--- config.mk ---
export PLATFORM = asap7
export DESIGN_NAME = dma_rd_streamer
export DESIGN_NICKNAME = d
export VERILOG_FILES = /design/src/rtl/dma_rd_streamer.sv
export SDC_FILE = /design/constraint.sdc
export NUM_CORES = 1
export LEC_CHECK = 0
export BUFFER_PORTS_ARGS = -buffer_cell BUFx2_ASAP7_75t_R
export CAP_MARGIN = 10
export CELL_PAD_IN_SITES_DETAIL_PLACEMENT = 1
export CELL_PAD_IN_SITES_GLOBAL_PLACEMENT = 2
export CORE_MARGIN = 1
export CORE_UTILIZATION = 42
export CORNER = TC
export DETAILED_ROUTE_END_ITERATION = 7
export GPL_TIMING_DRIVEN = 0
export HOLD_SLACK_MARGIN = 15.0
export PLACE_DENSITY = 0.84
export SYNTH_ARGS = -nofsm -noshare
export SYNTH_HDL_FRONTEND = slang
export SYNTH_SLANG_ARGS = --single-unit
--- constraint.sdc ---
# times in ps, capacitances in fF
create_clock -name clk -period 2290 [get_ports clk]
set_input_delay 114.5 -clock clk [delete_from_list [all_inputs] [get_ports clk]]
set_output_delay 114.5 -clock clk [all_outputs]
set_load 2 [all_outputs]
--- src/rtl/dma_rd_streamer.sv ---
// Read-side DMA streamer: splits a (src addr, byte count) descriptor into 4 KB-safe AXI AR
// bursts, bounds outstanding bursts, and reports completion plus the first burst error.
module dma_rd_streamer #(
    parameter int unsigned ADDR_W          = 32,
    parameter int unsigned LEN_W           = 32,
    parameter int unsigned DATA_BYTES      = 8,
    parameter int unsigned MAX_BEATS       = 256,
    parameter int unsigned MAX_OUTSTANDING = 4
) (
    input  logic              clk,
    input  logic              rst,
    input  logic              stream_valid_i,
    input  logic [ADDR_W-1:0] desc_src_addr_i,
    input  logic [LEN_W-1:0]  desc_num_bytes_i,
    output logic              stream_done_o,
    output logic              err_valid_o,
    output logic [ADDR_W-1:0] err_addr_o,
    output logic              ar_valid_o,
    input  logic              ar_ready_i,
    output logic [ADDR_W-1:0] ar_addr_o,
    output logic [7:0]        ar_len_o,
    output logic [2:0]        ar_size_o,
    input  logic              rsp_valid_i,
    input  logic              rsp_err_i
);
    localparam int unsigned LOG_DB = $clog2(DATA_BYTES);
    localparam int unsigned PTR_W  = (MAX_OUTSTANDING > 1) ? $clog2(MAX_OUTSTANDING) : 1;
    localparam int unsigned CNT_W  = $clog2(MAX_OUTSTANDING + 1);

    typedef enum logic [1:0] {IDLE, REQ, DRAIN, DONE} state_t;

    state_t            state_q, state_d;
    logic [ADDR_W-1:0] addr_q, addr_d;
    logic [LEN_W-1:0]  rem_q, rem_d;
    logic [CNT_W-1:0]  cnt_q, cnt_d;
    logic [PTR_W-1:0]  wr_ptr_q, wr_ptr_d, rd_ptr_q, rd_ptr_d;
    logic              ar_valid_q, ar_valid_d;
    logic              err_seen_q, err_seen_d;
    logic              err_valid_q, err_valid_d;
    logic [ADDR_W-1:0] err_addr_q, err_addr_d;
    logic              done_q, done_d;
    logic [ADDR_W-1:0] fifo_mem [MAX_OUTSTANDING];

    logic [12:0]       to_4k_bytes;
    logic [LEN_W-1:0]  beats_4k, beats_rem, beats, burst_bytes;
    logic              hs, pop;

    function automatic logic [PTR_W-1:0] ptr_inc(input logic [PTR_W-1:0] p);
        return (p == PTR_W'(MAX_OUTSTANDING - 1)) ? '0 : p + 1'b1;
    endfunction

    // Burst size: bounded by MAX_BEATS, what is left, and the distance to the next 4 KB page.
    always_comb begin
        to_4k_bytes = 13'd4096 - {1'b0, addr_q[11:0]};
        beats_4k    = LEN_W'(to_4k_bytes >> LOG_DB);
        beats_rem   = rem_q >> LOG_DB;
        beats       = LEN_W'(MAX_BEATS);
        if (beats_rem < beats) beats = beats_rem;
        if (beats_4k < beats)  beats = beats_4k;
        burst_bytes = beats << LOG_DB;
    end

    always_comb begin
        state_d     = state_q;
        addr_d      = addr_q;
        rem_d       = rem_q;
        ar_valid_d  = ar_valid_q;
        err_seen_d  = err_seen_q;
        err_valid_d = 1'b0;
        err_addr_d  = err_addr_q;
        done_d      = 1'b0;

        hs       = ar_valid_q && ar_ready_i;
        pop      = rsp_valid_i && (cnt_q != '0);
        cnt_d    = cnt_q + CNT_W'(hs) - CNT_W'(pop);
        wr_ptr_d = hs  ? ptr_inc(wr_ptr_q) : wr_ptr_q;
        rd_ptr_d = pop ? ptr_inc(rd_ptr_q) : rd_ptr_q;

        if (pop && rsp_err_i && !err_seen_q) begin
            err_valid_d = 1'b1;
            err_addr_d  = fifo_mem[rd_ptr_q];
            err_seen_d  = 1'b1;
        end

        unique case (state_q)
            IDLE: begin
                if (stream_valid_i) begin
                    addr_d     = desc_src_addr_i;
                    rem_d      = desc_num_bytes_i;
                    err_seen_d = 1'b0;
                    if (desc_num_bytes_i == '0) begin
                        state_d = DONE;
                        done_d  = 1'b1;
                    end else if (((desc_src_addr_i & ADDR_W'(DATA_BYTES - 1)) != '0) ||
                                 ((desc_num_bytes_i & LEN_W'(DATA_BYTES - 1)) != '0)) begin
                        err_valid_d = 1'b1;
                        err_addr_d  = desc_src_addr_i;
                        err_seen_d  = 1'b1;
                        state_d     = DONE;
                        done_d      = 1'b1;
                    end else begin
                        state_d    = REQ;
                        ar_valid_d = 1'b1;
                    end
                end
            end
            REQ: begin
                if (hs) begin
                    addr_d = addr_q + ADDR_W'(burst_bytes);
                    rem_d  = rem_q - burst_bytes;
                end
                // A request already on the bus is held until accepted, even after an error.
                if (ar_valid_q && !ar_ready_i) begin
                    ar_valid_d = 1'b1;
                end else if ((rem_d == '0) || err_seen_d) begin
                    ar_valid_d = 1'b0;
                    state_d    = DRAIN;
                end else begin
                    ar_valid_d = (cnt_d < CNT_W'(MAX_OUTSTANDING));
                end
            end
            DRAIN: begin
                if (cnt_d == '0) begin
                    state_d = DONE;
                    done_d  = 1'b1;
                end
            end
            DONE: begin
                if (!stream_valid_i) state_d = IDLE;
            end
            default: state_d = IDLE;
        endcase
    end

    always_ff @(posedge clk) begin
        if (rst) begin
            state_q     <= IDLE;
            addr_q      <= '0;
            rem_q       <= '0;
            cnt_q       <= '0;
            wr_ptr_q    <= '0;
            rd_ptr_q    <= '0;
            ar_valid_q  <= 1'b0;
            err_seen_q  <= 1'b0;
            err_valid_q <= 1'b0;
            err_addr_q  <= '0;
            done_q      <= 1'b0;
        end else begin
            state_q     <= state_d;
            addr_q      <= addr_d;
            rem_q       <= rem_d;
            cnt_q       <= cnt_d;
            wr_ptr_q    <= wr_ptr_d;
            rd_ptr_q    <= rd_ptr_d;
            ar_valid_q  <= ar_valid_d;
            err_seen_q  <= err_seen_d;
            err_valid_q <= err_valid_d;
            err_addr_q  <= err_addr_d;
            done_q      <= done_d;
        end
    end

    always_ff @(posedge clk) begin
        if (hs) fifo_mem[wr_ptr_q] <= addr_q;
    end

    assign stream_done_o = done_q;
    assign err_valid_o   = err_valid_q;
    assign err_addr_o    = err_addr_q;
    assign ar_valid_o    = ar_valid_q;
    assign ar_addr_o     = ar_valid_q ? addr_q : '0;
    assign ar_len_o      = ar_valid_q ? 8'(beats - 1'b1) : '0;
    assign ar_size_o     = 3'(LOG_DB);

endmodule

==> results of run 1 <==
==> cell usage after synthesis, types with 36 or more instances <==
library cell  instances
AND2x2              114
INVx1               161
DFFHQNx1            239
NAND2x1             263
OA21x2              163
AOI21x1              54
BUFx2               142
NOR2x1               60
OA211x2             114
AO21x1               99
AND3x1               69
XNOR2x2              36
OR3x1                85
==> metrics by stage <==
step / hold slack (ps) / instances / utilization
3_3_place_gp: 54.4 / 2155 / 0.456
6_report: 54.6 / 2178 / 0.467
5_1_grt: 55.0 / 2178 / 0.467
4_1_cts: 54.6 / 2178 / 0.467
3_5_place_dp: 55.0 / 2155 / 0.456
2_1_floorplan: 53.5 / 1845 / -
==> power groups by stage <==
stage	Clock, mW	Combinational [mW]	Sequential, mW
after floorplan	0	0.540	0.218
after global placement	0	0.634	0.223
after detailed placement	0	0.639	0.223
after CTS	0.0968	0.641	0.219
after global routing	0.100	0.667	0.221
final	0.0969	0.644	0.219
==> worst max-delay path, delay by kind of cell (launching register included) <==
kind / cells / cell delay (ps)
buffers and inverters: 3 / 84
adders and majority gates: 1 / 98
DFF: 1 / 71
and+or+nand+nor: 9 / 326
AOI/OAI and AO/OA: 3 / 108
xor gates and xnor gates: 1 / 37
==> layout make-up <==
class | instances | area share
well taps | 168 | 0.0202
repair buffers | 142 | 0.0427
clock inverters | 5 | 0.00252
tie cells | 3 | 0.000541
clock buffers | 18 | 0.0212
plain buffers | 154 | 0.0487
flip-flops and latches | 239 | 0.287
multi-input cells | 1287 | 0.548
inverters | 162 | 0.0293
==> kinds of logic (layout without fill, tap and decap cells) <==
kind of cell | Yosys count | in the layout | synth area share
fa+ha+maj | 9 | 9 | 0.00665
compound gates | 530 | 530 | 0.272
flops | 239 | 239 | 0.315
xor+xnor | 42 | 42 | 0.0305
buf+inv | 316 | 481 | 0.0854
simple gates | 706 | 706 | 0.291
other cells | 2 | 3 | 0.000395
==> layer usage <==
layer | global-route usage | wire length (µm)
M7 | 0 | 0
M5 | 0.0212 | 179
M4 | 0.0219 | 590
M2 | 0.299 | 2640
M3 | 0.299 | 3630
M6 | 0 | 0
==> cells in the final DEF, fill, tap and decap left out, drive strengths merged, types with 12 or more instances in the layout <==
cell type	Yosys	routed
AOI21	54	54
BUF	154	314
OR2	18	18
AO32	12	12
AND2	117	117
INV	162	167
OR3	85	85
AND3	70	70
OAI21	22	22
OA21	163	163
AND5	14	14
NAND2	265	265
OA211	114	114
AO21	101	101
NOR2	61	61
DFFHQN	239	239
XNOR2	38	38
AND4	28	28
OR4	30	30
==> sequential cells by signal, indices dropped and copies added (netlist names), 2 cells and up, named ones only <==
register    cells
cnt_q           3
err_addr_o     32
rem_q          32
rd_ptr_q        2
state_q         2
wr_ptr_q        2
addr_q         32
fifo_mem      128
==> worst paths after layout <==
| check | from | to |
|---|---|---|
| max | rem_q[15] | ar_len_o[7] |
| min | fifo_mem[0][6] | fifo_mem[0][6] |
| max reg2reg | rem_q[15] | state_q[0] |
| min reg2reg | fifo_mem[0][6] | fifo_mem[0][6] |
==> metrics.cfg, run 1 <==
[status]
outcome=completed

[pwr]
power.internal_mw=0.530
vdd_drop_max_mv=1.49
switchingPower_mw=0.429
p_total_mw=0.960
power_frac_seq=0.228
leakagePower_nw=225
p_comb_frac=0.671
p_per_area_nw_per_um2=3960
clkPwrFrac=0.101
swShare=0.447

[sta]
slew_violations=0
finalHoldViolCount=0
tightestPinTransition_ps=115
setup_viol=0
fin_ws_ps=1355
finalCritPeriodShare=0.408
rsz0062_at_grt=no
fmax_mhz=1070
tns_ps=0
skew_ps=8.70
slew_headroom=0.640
fin_crit_ps=935

[critical_path]
critPathKind=flip-flop to output pin
cp_max_fo=9
critical_path_arrival_ps=821
end_kind=output pin
cp_slowest_cell=FAx1
slowest_delay_ps=98
worstPathCellList=AND4x2 > AND4x1 > AND2x4 > INVx3 > FAx1 > INVx1 > OA31x2 > OA31x2 > OA31x2 > OR3x1 > AND2x2 > AND3x1 > AND3x1 > AND3x1 > XNOR2x2 > AND2x2 > BUFx2
worstRegToRegCells=23
r2r_slack_ps=1387
start_kind=flip-flop
critPathRequiredTime_ps=2176

[die]
die_x_um=25.0
num_rows=84
dieArea_um2=623
initial_utilization=0.427
core_um2=519
ios=148
fp.dieH_um=25.0

[cts]
post_cts_resized=0
cts_setup_buffers=0
cts_tree=built
clock-root-buffer=BUFx8
numCtsBuffers=16
clockBufferDepth=3
clk_pin_slew_ps=15
clock_sinks=239
ctsHoldBuffers=0
cts_max_level=1
clk_latency_ps=88

[synthesis]
netlist.area_leader.share=0.315
synth.yosys.seq_area_share=0.315
yosysUniqueCellTypes=53
synth_area_per_cell_um2=0.120
ys.warnings.count=1
syn-cell-area_um2=222
postSynthCellCount=1844
yosys.area.top_type=DFFHQNx1
synth.area.top_cells=DFFHQNx1 (31%), NAND2x1 (10%), OA21x2 (7.5%), OA211x2 (6.0%), BUFx2 (4.7%)
synth_ff_type=DFFHQNx1
synth-seq-cells=239
synth-async-reset-ratio=0

[hold_path]
hp-class=flip-flop to flip-flop
holdPathStages=1

[layout]
fin_nets=2079
fill_cells=3517
final_area_um2=243
register_area_um2=69.7
area_delta_synth_final_pct=9.50
drive_gt1_frac=0.402
multiInputGateArea_um2=133
n_antenna_cell=0

[global_route]
grt_pass1_vias=16701
overflow=0
grt_start_max_net_pins=23
grt_first_pass_wirelength_um=10100
track_usage=0.134

[place]
gp_congestion=0.594
dpl_cell_area_um2=237
dp_hpwl_um=5500
pre_cts_ws_ps=1402
port_buffers=142

[route]
routed_wl_um=7040
drt_iter0_drc=377
antenna_left=0
drt-vias-per-instance=8.34
vias=18155
drc=0
dr.pass1.iters=4
post_drt_wl_per_cell_um=3.23

[job]
max-cap-violations=0

(Power assumes the default switching activity.)
==> run 2, diff against run 1 <==
Settings changed: CORE_UTILIZATION 42 to 39, PLACE_DENSITY 0.84 to 0.79.
Clock period 2290 ps to 972 ps, I/O delays scaled along.
==> metrics.cfg, run 2 (same netlist as run 1, synthesis figures left out) <==
[status]
outcome=completed

[sta]
tightestPinTransition_ps=115
rsz0062_at_grt=no
slew_violations=0
fmax_mhz=1110
finalHoldViolCount=0
skew_ps=9.77
fin_crit_ps=903
finalCritPeriodShare=0.929
slew_headroom=0.640
setup_viol=0
tns_ps=0

[global_route]
overflow=0
grt_start_max_net_pins=22
grt_first_pass_wirelength_um=10300
grt_pass1_vias=16784
track_usage=0.127

[layout]
final_cells=2249
fill_cells=3704
final_common_cell=BUFx2
area_delta_synth_final_pct=12.0
fin_nets=2139
top_register=fifo_mem
n_antenna_cell=0
final_cell_mix=BUFx2 (346), NAND2x1 (263), DFFHQNx1 (239)
largest_reg_flops=128
drive_gt1_frac=0.421

[cts]
clock_sinks=239
cts_setup_buffers=0
clockBufferDepth=3
clk_latency_ps=88
cts_max_level=1
cts_tree=built
clk_pin_slew_ps=17
clock-root-buffer=BUFx8
numCtsBuffers=16
post_cts_resized=0

[pwr]
p_comb_frac=0.665
clkPwrFrac=0.110
p_per_area_nw_per_um2=9230
leakagePower_nw=230
power.internal_mw=1.28
power_frac_seq=0.225
switchingPower_mw=1.01
vdd_drop_max_mv=3.13
swShare=0.442

[critical_path]
start_kind=flip-flop
critical_path_arrival_ps=980
end_kind=flip-flop
critPathKind=flip-flop to flip-flop
cp_max_fo=10
critPathRequiredTime_ps=1050

[die]
num_rows=87
dieArea_um2=667
initial_utilization=0.397
die_x_um=25.8
ios=148
core_um2=558
fp.dieH_um=25.8

[job]
max-cap-violations=0

[place]
gp_congestion=0.583
port_buffers=142
place_inst=2161
dp_hpwl_um=5560

[route]
drt-vias-per-instance=8.18
drc=0
antenna_left=0
routed_wl_um=7270
dr.pass1.iters=4
vias=18395
drt_iter0_drc=347
post_drt_wl_per_cell_um=3.23

[hold_path]
hp-class=input pin to flip-flop

## run 2: cell types whose count changed in the layout (fill, tap and decap cells not counted)
cell,delta
INVx6,-1
BUFx4f,+1
BUFx24,+1
BUFx10,+3
BUFx2,+62
INVx13,-1
INVx3,+1
INVx5,-1
## run 2: repair_timing
| action | 4_1_cts | 5_1_grt |
|---|---|---|
| hold buffers | 56 | 4 |
| endpoints found under the setup margin | 0 | 0 |
| endpoints found under the hold margin | 70 | 4 |
## run 2: stage by stage
| step | util | total power, mW | hold slack (ps) | setup WS, ps | instance area (µm²) |
|---|---|---|---|---|---|
| after floorplan | - | 1.79 | 53.5 | 167 | 222 |
| after detailed placement | 0.425 | 2.03 | 55.0 | 88.7 | 237 |
| after global routing | 0.444 | 2.36 | 15.2 | 49.0 | 248 |
| after global placement | 0.425 | 2.02 | 54.4 | 86.1 | 237 |
| final | 0.444 | 2.29 | 20.3 | 69.5 | 248 |
| after CTS | 0.444 | 2.28 | 15.0 | 77.6 | 248 |
## run 2: worst max-delay path, cell delays in order (launching register included)
cell	delay [ps]
DFFHQNx1	72
AND4x2	55
AND4x1	49
AND2x4	31
INVx3	21
FAx1	98
OA31x2	57
AO31x2	25
AO31x2	28
BUFx6f	26
NOR2x1	17
OR2x2	22
BUFx2	25
INVx1	17
FAx1	70
NOR2x1	16
AO21x1	23
AND4x1	33
AND5x1	44
NAND3x1	13
OR5x1	47
OR4x1	34
OA21x2	29
OA211x2	32
## run 2: path summary, 6_finish.rpt
path                       from  cells after the start  slack [ps]        endpoint
max reg2reg           rem_q[15]                     23          69      state_q[0]
min reg2reg      fifo_mem[1][0]                      1          54  fifo_mem[1][0]
min          desc_src_addr_i[9]                      4          20   err_addr_o[9]
max                   rem_q[15]                     23          69      state_q[0]
## run 2: power by group through the flow
stage / Combinational (mW) / Clock [mW] / Sequential (mW)
finish: 1.52 / 0.251 / 0.516
global route: 1.58 / 0.260 / 0.520
CTS: 1.51 / 0.251 / 0.516
detailed placement: 1.51 / 0 / 0.526
global placement: 1.50 / 0 / 0.525
floorplan: 1.27 / 0 / 0.514
## run 2: layout make-up
cell class,count,area [µm²],area share
plain buffers,154,11.8,0.0476
clock buffers,25,6.44,0.0260
clock inverters,3,0.248,0.000999
inverters,162,7.12,0.0287
multi-input cells,1287,133,0.535
flip-flops and latches,239,69.7,0.281
well taps,174,5.07,0.0205
tie cells,3,0.131,0.000529
repair buffers,202,14.7,0.0594
## run 2: routing by layer
layer  GRT usage  up-vias  wire, µm
M4        0.0252      188       576
M6             0        2         0
M5        0.0252        2       215
M3         0.278     1027      3720
M7             0        -         0
M1             -     6761         -
M2         0.282    10415      2760
==> run 3, diff against run 2 <==
Settings changed: PLACE_DENSITY 0.79 to unset, PLACE_DENSITY_LB_ADDON set to 0.1.
==> metrics.cfg, run 3 (same netlist as run 1, synthesis figures left out) <==
[sta]
fin_crit_ps=893
setup_viol=0
rsz0062_at_grt=no
tns_ps=0
fmax_mhz=1120
tightestPinTransition_ps=108
skew_ps=8.64
finalCritPeriodShare=0.919
slew_violations=0
finalHoldViolCount=0
slew_headroom=0.663

[pwr]
p_per_area_nw_per_um2=9190
swShare=0.446
vdd_drop_max_mv=2.98
leakagePower_nw=229
power_frac_seq=0.227
switchingPower_mw=1.02
p_total_mw=2.27
clkPwrFrac=0.103
power.internal_mw=1.26
p_comb_frac=0.670

[die]
fp.dieH_um=25.8
ios=148
num_rows=87
die_x_um=25.8
core_um2=558
initial_utilization=0.397
dieArea_um2=667

[global_route]
grt_first_pass_wirelength_um=10500
overflow=0
grt_pass1_vias=16910
track_usage=0.129
grt_start_max_net_pins=22

[route]
drt_iter0_drc=336
vias=18328
drt-vias-per-instance=8.16
m2_length_um=2840
dr.pass1.iters=5
routed_wl_um=7320
drc=0
wl_m4_um=518
antenna_left=0
wl_m3_um=3740
post_drt_wl_per_cell_um=3.26

[critical_path]
end_kind=flip-flop
start_kind=flip-flop
critical_path_arrival_ps=974
cp_max_fo=10
r2r_slack_ps=79
critPathKind=flip-flop to flip-flop
critPathRequiredTime_ps=1053
worstRegToRegCells=22
rr_startpoint=rem_q[15]
r2r-end=state_q[0]

[place]
dp_hpwl_um=5670
place_inst=2161
gp_congestion=0.580
port_buffers=142

[layout]
area_delta_synth_final_pct=11.7
final_common_cell=BUFx2
fin_nets=2138
final_cell_mix=BUFx2 (345), NAND2x1 (263), DFFHQNx1 (239)
top_register=fifo_mem
drive_gt1_frac=0.421
final_util=0.444
final_cells=2247
n_antenna_cell=0
largest_reg_flops=128

[cts]
clock-root-buffer=BUFx8
clk_pin_slew_ps=19
cts_max_level=1
numCtsBuffers=16
clock_sinks=239
clk_latency_ps=87
clockBufferDepth=3
cts_tree=built

[hold_path]
holdPathStages=4
hp-class=input pin to flip-flop
hp-start=desc_src_addr_i[14]
min_to=err_addr_o[14]

[status]
outcome=completed

[job]
max-cap-violations=0

==> run 3: power by group through the flow <==
stage | combinational, mW | clock (mW) | sequential (mW)
6_report | 1.52 | 0.235 | 0.516
5_1_grt | 1.58 | 0.243 | 0.520
4_1_cts | 1.52 | 0.236 | 0.516
3_5_place_dp | 1.51 | 0 | 0.526
3_3_place_gp | 1.50 | 0 | 0.525
2_1_floorplan | 1.27 | 0 | 0.514
==> run 3: layout make-up <==
class | instances | area (µm²)
Clock buffer | 22 | 5.60
Multi-Input combinational cell | 1287 | 133
Tap cell | 174 | 5.07
Fill cell | 3753 | 311
Timing Repair Buffer | 201 | 14.7
Buffer | 154 | 11.8
Sequential cell | 239 | 69.7
Clock inverter | 5 | 0.642
Tie cell | 3 | 0.131
Inverter | 162 | 7.12
==> run 3: stage by stage <==
stage	instance area (µm²)	hold WS [ps]	setup slack, ps
after floorplan	222	53.5	167
final	248	18.3	78.8
after global placement	237	54.4	84.2
after CTS	248	16.8	82.1
after global routing	248	17.3	53.3
after detailed placement	237	55.0	90.1
==> run 3: worst max-delay path by stage <==
| stage | cells after the start | to | from |
|---|---|---|---|
| after global placement | 23 | state_q[0] | rem_q[15] |
| final | 22 | state_q[0] | rem_q[15] |
| after CTS | 23 | state_q[0] | rem_q[15] |
| after floorplan | 23 | state_q[0] | rem_q[15] |
| after global routing | 23 | state_q[0] | rem_q[15] |
| after detailed placement | 23 | state_q[0] | rem_q[15] |
==> run 3: what timing repair did <==
action | CTS | global route
hold endpoints to repair | 71 | 0
gates resized for setup | 0 | 0
setup buffers | 0 | 0
hold buffers | 59 | 0
==> run 3: critical path: stages (launching register included) <==
cell and delay, ps:
DFFHQNx1 72, AND4x2 56, AND4x1 49, AND2x4 30, INVx3 20, FAx1 93
OA31x2 55, AO31x2 25, AO31x2 28, BUFx6f 26, OA21x2 22, OR2x2 23
BUFx2 26, INVx1 18, FAx1 36, AO221x1 47, AOI21x1 30, OA21x2 37
XNOR2x2 39, OR5x1 49, OR4x1 36, OA21x2 30, OA211x2 32
==> run 3: per-layer routing <==
metal  part of all wire  track usage
M5                0.030       0.0254
M3                 0.51        0.285
M2                 0.39        0.290
M7                    0            0
M4                0.071       0.0185
M6                    0            0
